### src/rtl/alarm_siren_ctrl.sv
`default_nettype none
// ============================================================================
// Module      : alarm_siren_ctrl
// Description : Alarm panel sequencer. After Arm, an alarm condition (A) opens
//               an entry window of ENTRY_DELAY cycles. The siren then sounds
//               for SIREN_TIME cycles and the panel re-arms itself. Disarm
//               aborts any state and clears the Tripped flag.
// Ports       : Clk     - system clock, rising edge
//               Reset   - asynchronous active-high reset
//               A       - alarm condition (level, synchronous to Clk)
//               Arm     - arm request (level)
//               Disarm  - disarm request (level, overrides everything)
//               Siren   - high in SIREN
//               Armed   - high in ARMED, ENTRY and SIREN
//               Pending - high in ENTRY
//               Tripped - set on entry to SIREN, cleared by Disarm/Reset
//               State   - current state (00 DISARMED, 01 ARMED, 10 ENTRY,
//                         11 SIREN)
//               Count   - remaining cycles of ENTRY/SIREN, 0 otherwise
// Revision    : 1.0 - initial release
// ============================================================================
module alarm_siren_ctrl #(
    parameter int unsigned ENTRY_DELAY = 8,
    parameter int unsigned SIREN_TIME  = 16,
    parameter int unsigned CNT_W       = 8
) (
    input  logic             Clk,
    input  logic             Reset,
    input  logic             A,
    input  logic             Arm,
    input  logic             Disarm,
    output logic             Siren,
    output logic             Armed,
    output logic             Pending,
    output logic             Tripped,
    output logic [1:0]       State,
    output logic [CNT_W-1:0] Count
);

    typedef enum logic [1:0] {
        ST_DISARMED = 2'b00,
        ST_ARMED    = 2'b01,
        ST_ENTRY    = 2'b10,
        ST_SIREN    = 2'b11
    } state_t;

    // Counter load values: the timed state lasts (load + 1) cycles because the
    // exit happens on the cycle where the counter already reads zero.
    localparam logic [CNT_W-1:0] c_entry_load = CNT_W'(ENTRY_DELAY - 1);
    localparam logic [CNT_W-1:0] c_siren_load = CNT_W'(SIREN_TIME - 1);
    localparam logic [CNT_W-1:0] c_cnt_zero   = '0;
    localparam logic [CNT_W-1:0] c_cnt_one    = CNT_W'(1);

    state_t           r_state;
    logic [CNT_W-1:0] r_count;
    logic             r_tripped;

    state_t           w_state_nxt;
    logic [CNT_W-1:0] w_count_nxt;
    logic             w_tripped_nxt;

    // State, counter and trip flag registers
    always_ff @(posedge Clk or posedge Reset) begin
        if (Reset) begin
            r_state   <= ST_DISARMED;
            r_count   <= c_cnt_zero;
            r_tripped <= 1'b0;
        end else begin
            r_state   <= w_state_nxt;
            r_count   <= w_count_nxt;
            r_tripped <= w_tripped_nxt;
        end
    end

    // Next-state logic. Disarm is checked first so it wins over Arm and over
    // any timed state; Arm is only honoured from DISARMED.
    always_comb begin
        w_state_nxt   = r_state;
        w_count_nxt   = r_count;
        w_tripped_nxt = r_tripped;

        if (Disarm) begin
            w_state_nxt   = ST_DISARMED;
            w_count_nxt   = c_cnt_zero;
            w_tripped_nxt = 1'b0;
        end else begin
            unique case (r_state)
                ST_DISARMED: begin
                    w_count_nxt = c_cnt_zero;
                    if (Arm) begin
                        w_state_nxt = ST_ARMED;
                    end
                end
                ST_ARMED: begin
                    w_count_nxt = c_cnt_zero;
                    if (A) begin
                        w_state_nxt = ST_ENTRY;
                        w_count_nxt = c_entry_load;
                    end
                end
                ST_ENTRY: begin
                    if (r_count != c_cnt_zero) begin
                        w_count_nxt = r_count - c_cnt_one;
                    end else begin
                        w_state_nxt   = ST_SIREN;
                        w_count_nxt   = c_siren_load;
                        w_tripped_nxt = 1'b1;
                    end
                end
                ST_SIREN: begin
                    if (r_count != c_cnt_zero) begin
                        w_count_nxt = r_count - c_cnt_one;
                    end else begin
                        // Back to ARMED so A can re-trip from the next cycle.
                        w_state_nxt = ST_ARMED;
                        w_count_nxt = c_cnt_zero;
                    end
                end
                default: begin
                    w_state_nxt = ST_DISARMED;
                    w_count_nxt = c_cnt_zero;
                end
            endcase
        end
    end

    // Moore outputs decoded from registers only
    assign Siren   = (r_state == ST_SIREN);
    assign Pending = (r_state == ST_ENTRY);
    assign Armed   = (r_state != ST_DISARMED);
    assign Tripped = r_tripped;
    assign State   = r_state;
    assign Count   = r_count;

endmodule
`default_nettype wire

### config.mk
export PLATFORM = asap7
export DESIGN_NAME = alarm_siren_ctrl
export DESIGN_NICKNAME = d
export VERILOG_FILES = /design/src/rtl/alarm_siren_ctrl.sv
export SDC_FILE = /design/constraint.sdc
export NUM_CORES = 1
export LEC_CHECK = 0
export BUFFER_PORTS_ARGS = -buffer_cell BUFx2_ASAP7_75t_R
export CORE_UTILIZATION = 56
export CORNER = TC
export DETAILED_ROUTE_END_ITERATION = 12
export GPL_TIMING_DRIVEN = 0
export PLACE_DENSITY_LB_ADDON = 0.15
export RECOVER_POWER = 25
export SLEW_MARGIN = 20
export SYNTH_ARGS = -nofsm -noshare
export SYNTH_HDL_FRONTEND = slang
export SYNTH_SLANG_ARGS = --single-unit
### constraint.sdc
# times in ps, capacitances in fF
create_clock -name Clk -period 610 [get_ports Clk]
set_input_delay 91.5 -clock Clk [delete_from_list [all_inputs] [get_ports Clk]]
set_output_delay 91.5 -clock Clk [all_outputs]
set_load 5 [all_outputs]
==> impl_metrics.tcl, run 1 <==
set metrics [dict create \
    status "completed" \
    layout-drive-gt1-share_pct 44.00 \
    hold_buffers 0 \
    drt_first_iter_violations 26 \
    synth_top_area_share_pct 42.62 \
    vias 714 \
    cts-root-buf "BUFx2" \
    setup_tns_ps 0 \
    fmax_mhz 3478 \
    rsz0062_at_grt "no" \
    cts_tree "done" \
    routedWlPerCell_um 1.285 \
    final_util_pct 77.19 \
    async_flop_share_pct 100.0 \
    stdcell_count 130 \
    endpoint_kind "output pin" \
    drc_errors 0 \
    dp.cells 126 \
    crit_path_max_incr_delay_ps 57 \
    vias_per_cell 5.492 \
    syn_area_um2 9.783 \
    timing.final.crit_share_pct 47.13 \
    cap_violations 0 \
    leakage_nw 9.711 \
    post_cts_resized 0 \
    gp_congestion 0.4848 \
    std_cell_rows 15 \
    io_buffers 18 \
    track_usage_pct 6.403 \
    start_util_pct 58.86 \
    synth-seq-cells 11 \
    antennaDiodeCount 0 \
    relSlewSlack_pct 71.63 \
    cts_setup_buffers 0 \
    grt_pass1_vias 688 \
    yosys.area.top_type "DFFASRHQNx1" \
    cts_buffers 3 \
    grt_overflow_total 0 \
    synthDistinctLibCells 26 \
    area_growth_pct 31.15 \
    synth.most_common_cell "INVx1" \
    setup_viol 0 \
    clk_pin_slew_worst_paths_ps 23 \
    cts.htree.levels 1 \
    crit_chain "BUFx3 > INVx2 > AND2x2 > BUFx2" \
    clock-sinks 11 \
    worstPathRequired_ps 519 \
    nets 106 \
    critical_path_class "reg2out" \
    drt-pass1-iter-count 2 \
    grt_max_degree 12 \
    clockBufferDepth 2 \
    critPathTopFamily "buffers and inverters" \
    min_path_type "in2reg" \
    antenna_left 0 \
    io_pins 19 \
    cp.buffers_inverters 3 \
    period_needed_ps 287.5 \
    ys_warn_count 1 \
    tightestPinTransition_ps 90.77 \
    dp_hpwl_um 136.8 \
    maxSlewViolCount 0 \
    fp.dieW_um 6.179 \
    syn-instance-count 68 \
    cp-start-kind "flop" \
    hold_ws_ps 65.01 \
    core_area_um2 16.62 \
    cp_slowest_cell "DFFASRHQNx1" \
    critical_path_arrival_ps 196 \
    fin_skew_ps 4.035 \
    synth_area_per_cell_um2 0.1439 \
    power_density_mw_per_mm2 4988 \
    yosysSeqAreaShare_pct 42.62 \
    synth_flop_cell "DFFASRHQNx1" \
    die_h_um 6.179 \
    dieArea_um2 38.18 \
    max-vdd-ir-drop_uv 1533 \
    netlist_top_cells_count "INVx1, DFFASRHQNx1, NAND2x1, NOR2x1" \
    netlist_top_cells_area "DFFASRHQNx1, INVx1, AOI21x1, NAND2x1, NOR2x1" \
    totalWireLength_um 167 \
    finalHoldViolCount 0 \
    grt_pass1_wl_um 296 \
    critPathMaxFanout 8 \
    insertion_delay_ps 41 \
]
-- where the power goes --
group	leakage [nW]	switching, mW	internal, mW	total [mW]
clock	0.512	0.00733	0.0119	0.0192
sequential	1.60	0.00192	0.0153	0.0172
combinational	7.60	0.0157	0.0119	0.0276
-- state kept, by name, indices dropped and copies added (netlist names) --
signal   flops
Count        8
State        2
Tripped      1
-- routing by layer --
layer / vias up / wire [um] / track usage, %
M7: - / 0 / 0
M6: 0 / 0 / 0
M5: 0 / 8 / 3.121
M4: 10 / 18 / 2.576
M3: 43 / 81 / 12.40
M2: 385 / 59 / 13.51
M1: 276 / - / -
-- cells in the final DEF (no fill, tap or decap) --
cell type     n
AND5x2        1
AOI211x1      1
AND2x2        3
OR2x2         1
AND3x1        2
BUFx2        21
AND4x1        2
BUFx3         2
AND4x2        2
TIEHIx1      11
OA211x2       2
DFFASRHQNx1  11
AO31x2        1
INVx2         1
AO21x2        2
BUFx10        1
OR4x1         1
XNOR2x2       2
AOI21x1       3
INVx1        13
NAND2x1       4
OA21x2        2
OA31x2        1
XOR2x2        1
AND5x1        1
BUFx6f        1
OAI21x1       3
NOR2x1        4
-- layout make-up --
cell class	count	area, um^2
multi-input combinational	39	4.622
sequential	11	4.170
fill	93	3.791
timing repair buffer	18	1.312
tap	30	0.8748
inverter	14	0.6269
tie	11	0.4811
clock buffer	4	0.4228
buffer	3	0.3208
-- final timing paths --
path / start / endpoint / slack, ps / depth (start not counted)
setup / recovery: State[1] / Pending / 323 / 4
hold / removal: Disarm / State[0] / 65 / 2
max in group asynchronous: Reset / State[1] / 520 / 2
hold reg to reg: Tripped / Tripped / 72 / 2
min in group asynchronous: Reset / Count[5] / 67 / 2
setup reg to reg: Count[0] / Tripped / 390 / 4
-- kinds of logic after synthesis --
kind of cell / after synthesis / share of synthesized area [%]
simple gates: 21 / 22.21
buf+inv: 17 / 9.687
compound gates: 15 / 20.12
flops: 11 / 42.62
xor+xnor: 3 / 4.918
other cells: 1 / 0.4471
-- through the flow --
| stage | power [mW] | cell area (um^2) | setup WS, ps |
|---|---|---|---|
| floorplan | 0.04028 | 10.22 | 379.5 |
| global placement | 0.04470 | 12.41 | 368.3 |
| detailed placement | 0.04517 | 12.41 | 368.8 |
| CTS | 0.06406 | 12.83 | 321.8 |
| global route | 0.06609 | 12.83 | 314.0 |
| finish | 0.06399 | 12.83 | 322.5 |
-- worst reg2reg max path, stage by stage, from the launching register on --
cell and delay (ps):
DFFASRHQNx1 83, AND4x1 42, BUFx6f 23, AND4x1 32, OA21x2 21
(Power assumes the default switching activity.)
==> inputs of run 2 (changes only) <==
--- a/config.mk
+++ b/config.mk
@@ -6,7 +6,7 @@
 export NUM_CORES = 1
 export LEC_CHECK = 0
 export BUFFER_PORTS_ARGS = -buffer_cell BUFx2_ASAP7_75t_R
-export CORE_UTILIZATION = 56
+export CORE_UTILIZATION = 47
 export CORNER = TC
 export DETAILED_ROUTE_END_ITERATION = 12
 export GPL_TIMING_DRIVEN = 0
==> constraint.sdc (replaced) <==
# times in ps, capacitances in fF
create_clock -name Clk -period 250 [get_ports Clk]
set_input_delay 37.5 -clock Clk [delete_from_list [all_inputs] [get_ports Clk]]
set_output_delay 37.5 -clock Clk [all_outputs]
set_load 5 [all_outputs]
==> impl_metrics.tcl, run 2 (same netlist as run 1, synthesis figures left out) <==
set metrics [dict create \
    leakage_nw 9.473 \
    rsz0062_at_grt "no" \
    p_switching_uw 59.06 \
    insertion_delay_ps 40 \
    maxSlewViolCount 0 \
    p_sw_share_pct 41.68 \
    grt_pass1_wl_um 279 \
    place_area_um2 12.47 \
    post_cts_resized 0 \
    grt_overflow_total 0 \
    io_buffers 18 \
    cap_violations 0 \
    io_pins 19 \
    final_cell_mix "BUFx2, INVx1, DFFASRHQNx1, TIEHIx1" \
    max-vdd-ir-drop_uv 2748 \
    gp_congestion 0.5018 \
    clkPwrFrac_pct 23.4 \
    critPathCapture "Pending" \
    std_cell_rows 16 \
    layout-drive-gt1-share_pct 44.00 \
    fin_skew_ps 2.528 \
    critPathMaxFanout 8 \
    totalWireLength_um 166 \
    grt_busiest_layer "M3" \
    drt_first_iter_violations 14 \
    setup_viol 0 \
    power_frac_seq_pct 29.5 \
    vias 676 \
    pre_cts_ws_ps 37.11 \
    cts_tree "done" \
    antennaDiodeCount 0 \
    cts_buffers 3 \
    hold_path_startpoint "Disarm" \
    crit_start "State[1]" \
    critical_path_arrival_ps 197 \
    nets 106 \
    tightestPinTransition_ps 92.19 \
    finalHoldViolCount 0 \
    status "completed" \
    largest_reg_flops 8 \
    cts-root-buf "BUFx2" \
    hold_ws_ps 11.22 \
    clockBufferDepth 2 \
    layout_setup_ws_ps 15.74 \
    dp.cells 128 \
    ff2ff_setup_slack_ps 34 \
    vias_per_cell 5.121 \
    drc_errors 0 \
    timing.final.crit_share_pct 93.70 \
    stdcell_count 132 \
    start_util_pct 49.92 \
    gr-usage-m4_pct 2.376 \
    p_int_uw 82.63 \
    setup_tns_ps 0 \
    dieArea_um2 43.06 \
    critical_path_class "reg2out" \
    grt_max_degree 12 \
    cp-start-kind "flop" \
    reg2regPathDepth 4 \
    core_area_um2 19.60 \
    routedWlPerCell_um 1.258 \
    hold_buffers 0 \
    final_area_um2 12.76 \
    grt_use_m3_pct 10.33 \
    clock-sinks 11 \
    antenna_left 0 \
    m2_usage_pct 9.409 \
    worstPathRequired_ps 213 \
    dp_hpwl_um 132.5 \
    combinationalPowerShare_pct 47.0 \
    track_usage_pct 5.199 \
    r2r-end "Tripped" \
    cts_setup_buffers 0 \
    timing.rr.start "Count[0]" \
    area_growth_pct 30.40 \
    fmax_mhz 4269 \
    grt_pass1_vias 705 \
    die_h_um 6.562 \
    power_density_mw_per_mm2 11110 \
    fp.dieW_um 6.562 \
    cts.htree.levels 1 \
    relSlewSlack_pct 71.19 \
    period_needed_ps 234.3 \
    endpoint_kind "output pin" \
    min_path_type "in2reg" \
    clk_pin_slew_worst_paths_ps 21 \
    final_common_cell "BUFx2" \
    drt-pass1-iter-count 2 \
]
==> run 2: changes by cell type in the layout (fill, tap and decap cells not counted) <==
cell / previous run / this run
BUFx10: 1 / 0
BUFx2: 21 / 22
==> run 2: layer usage <==
metal | routed length [um] | share of wire [%]
M5 | 10 | 6.0
M7 | 0 | 0
M2 | 62 | 37
M4 | 15 | 9.0
M6 | 0 | 0
M3 | 78 | 47
==> run 2: worst min-delay path by stage <==
| stage | cells past startpoint | slack [ps] | end |
|---|---|---|---|
| floorplan | 1 | 33 | State[0] |
| global placement | 2 | 58 | State[0] |
| detailed placement | 2 | 58 | State[0] |
| CTS | 2 | 11 | State[0] |
| global route | 2 | 11 | State[0] |
| finish | 2 | 11 | State[0] |
==> run 2: power by group through the flow <==
stage                     logic, mW  clock network (mW)  registers, mW
after floorplan              0.0560                   0         0.0423
after global placement       0.0665                   0         0.0427
after detailed placement     0.0670                   0         0.0429
after CTS                    0.0671              0.0335         0.0419
after global routing         0.0694              0.0354         0.0423
final                        0.0666              0.0332         0.0419
==> run 2: final cells by class <==
class,instances,area [um^2]
clock buffer,4,0.2916
inverter,14,0.6269
buffer,3,0.3208
fill,114,6.838
sequential,11,4.170
tie,11,0.4811
tap,32,0.9331
multi-input combinational,39,4.622
timing repair buffer,18,1.312
==> run 2: through the flow <==
| step | total power, mW | utilization [%] |
|---|---|---|
| floorplan | 0.09827 | - |
| global placement | 0.1092 | 63.62 |
| detailed placement | 0.1098 | 63.62 |
| CTS | 0.1425 | 65.10 |
| global route | 0.1471 | 65.10 |
| finish | 0.1417 | 65.10 |
==> run 2: critical path, stage by stage (launching register included) <==
cell,delay [ps]
DFFASRHQNx1,57
BUFx3,30
INVx2,15
AND2x2,25
BUFx2,29
==> inputs of run 3 (changes only) <==
--- a/config.mk
+++ b/config.mk
@@ -6,7 +6,9 @@
 export NUM_CORES = 1
 export LEC_CHECK = 0
 export BUFFER_PORTS_ARGS = -buffer_cell BUFx2_ASAP7_75t_R
-export CORE_UTILIZATION = 47
+export CELL_PAD_IN_SITES_DETAIL_PLACEMENT = 0
+export CELL_PAD_IN_SITES_GLOBAL_PLACEMENT = 2
+export CORE_UTILIZATION = 30
 export CORNER = TC
 export DETAILED_ROUTE_END_ITERATION = 12
 export GPL_TIMING_DRIVEN = 0
==> impl_metrics.tcl, run 3 (same netlist as run 1, synthesis figures left out) <==
set metrics [dict create \
    status "completed" \
    clock-sinks 11 \
    critical_path_class "reg2out" \
    vias 670 \
    dp.cells 136 \
    final_common_cell "BUFx2" \
    core_area_um2 30.62 \
    clkPwrFrac_pct 23.2 \
    setup_tns_ps 0 \
    power_density_mw_per_mm2 10930 \
    p_sw_share_pct 41.77 \
    antenna_left 0 \
    fin_skew_ps 2.425 \
    area_growth_pct 32.79 \
    largest_reg_flops 8 \
    drt_first_iter_violations 5 \
    endpoint_kind "output pin" \
    routedWlPerCell_um 1.271 \
    insertion_delay_ps 40 \
    grt_overflow_total 0 \
    io_pins 19 \
    cts_tree "done" \
    nets 106 \
    leakage_nw 9.473 \
    timing.final.crit_share_pct 94.29 \
    p_int_uw 82.65 \
    grt_max_degree 12 \
    clockBufferDepth 2 \
    io_buffers 18 \
    critPathTopFamily "buffers and inverters" \
    cts_buffers 3 \
    relSlewSlack_pct 69.90 \
    cp.buffers_inverters 3 \
    drc_errors 0 \
    dieArea_um2 59.44 \
    hold_buffers 0 \
    drt-pass1-iter-count 2 \
    min_path_type "in2reg" \
    cp_slowest_cell "DFFASRHQNx1" \
    critPathMaxFanout 8 \
    max-vdd-ir-drop_uv 4010 \
    cts-root-buf "BUFx2" \
    period_needed_ps 235.7 \
    crit_path_max_incr_delay_ps 58 \
    totalWireLength_um 178 \
    start_util_pct 31.95 \
    die_h_um 7.710 \
    clk_pin_slew_worst_paths_ps 21 \
    post_cts_resized 0 \
    cts.htree.levels 1 \
    fillers 183 \
    fmax_mhz 4242 \
    std_cell_rows 20 \
    maxSlewViolCount 0 \
    dp_hpwl_um 141.1 \
    fp.dieW_um 7.710 \
    finalHoldViolCount 0 \
    tightestPinTransition_ps 96.33 \
    grt_pass1_vias 675 \
    power_frac_seq_pct 29.5 \
    final_cell_mix "BUFx2, INVx1, DFFASRHQNx1, TIEHIx1" \
    layout-drive-gt1-share_pct 44.00 \
    crit_chain "BUFx3 > INVx2 > AND2x2 > BUFx2" \
    worstPathRequired_ps 213 \
    cts_setup_buffers 0 \
    gp_congestion 0.4909 \
    rsz0062_at_grt "no" \
    setup_viol 0 \
    stdcell_count 140 \
    grt_pass1_wl_um 289 \
    p_switching_uw 59.30 \
    cp-start-kind "flop" \
    combinationalPowerShare_pct 47.3 \
    antennaDiodeCount 0 \
    vias_per_cell 4.786 \
    cap_violations 0 \
    track_usage_pct 3.888 \
    critical_path_arrival_ps 198 \
]
run 3: cell counts in the layout (fill, tap and decap cells not counted):
Identical to the previous run, type by type.
run 3: per-stage QoR:
| stage | hold WS (ps) | power [mW] | cell area, um^2 | setup slack [ps] | utilization (%) |
|---|---|---|---|---|---|
| floorplan | 33.00 | 0.09827 | 10.22 | 46.05 | - |
| global placement | 58.76 | 0.1107 | 12.70 | 37.00 | 41.48 |
| detailed placement | 58.91 | 0.1103 | 12.70 | 36.48 | 41.48 |
| CTS | 12.03 | 0.1436 | 12.99 | 13.30 | 42.43 |
| global route | 11.43 | 0.1474 | 12.99 | 9.481 | 42.43 |
| finish | 12.25 | 0.1420 | 12.99 | 14.28 | 42.43 |
run 3: path summary, 6_finish.rpt:
| path | depth (start not counted) | endpoint | slack (ps) | startpoint |
|---|---|---|---|---|
| worst min-delay path | 2 | State[0] | 12 | Disarm |
| worst max register to register | 4 | Count[3] | 34 | Count[0] |
| min in group asynchronous | 2 | State[0] | 16 | Reset |
| max in group asynchronous | 2 | Count[0] | 212 | Reset |
| worst min register to register | 2 | Tripped | 71 | Tripped |
| worst max-delay path | 4 | Pending | 14 | State[1] |
run 3: layout make-up:
class	count	area (um^2)	area share, %
Clock buffer	4	0.2916	2.245
Sequential cell	11	4.170	32.10
Tap cell	40	1.166	8.979
Buffer	3	0.3208	2.469
Inverter	14	0.6269	4.826
Tie cell	11	0.4811	3.704
Multi-Input combinational cell	39	4.622	35.58
Timing Repair Buffer	18	1.312	10.10
run 3: power by group through the flow:
stage | combinational, mW | clock [mW] | sequential, mW
CTS | 0.0679 | 0.0337 | 0.0419
detailed placement | 0.0673 | 0 | 0.0429
global route | 0.0702 | 0.0350 | 0.0422
floorplan | 0.0560 | 0 | 0.0423
finish | 0.0672 | 0.0329 | 0.0419
global placement | 0.0679 | 0 | 0.0428
run 3: per-layer routing:
metal	track usage, %	routed length (um)	vias to the layer above
M5	2.289	7	0
M4	1.822	19	8
M3	7.135	80	30
M1	-	-	276
M6	0	0	0
M7	0	0	-
M2	7.977	71	356
run 3: worst register-to-register path: stages, from the launching register on:
cell,delay [ps]
DFFASRHQNx1,81
AND4x1,43
BUFx6f,23
AND4x2,35
AO21x2,17
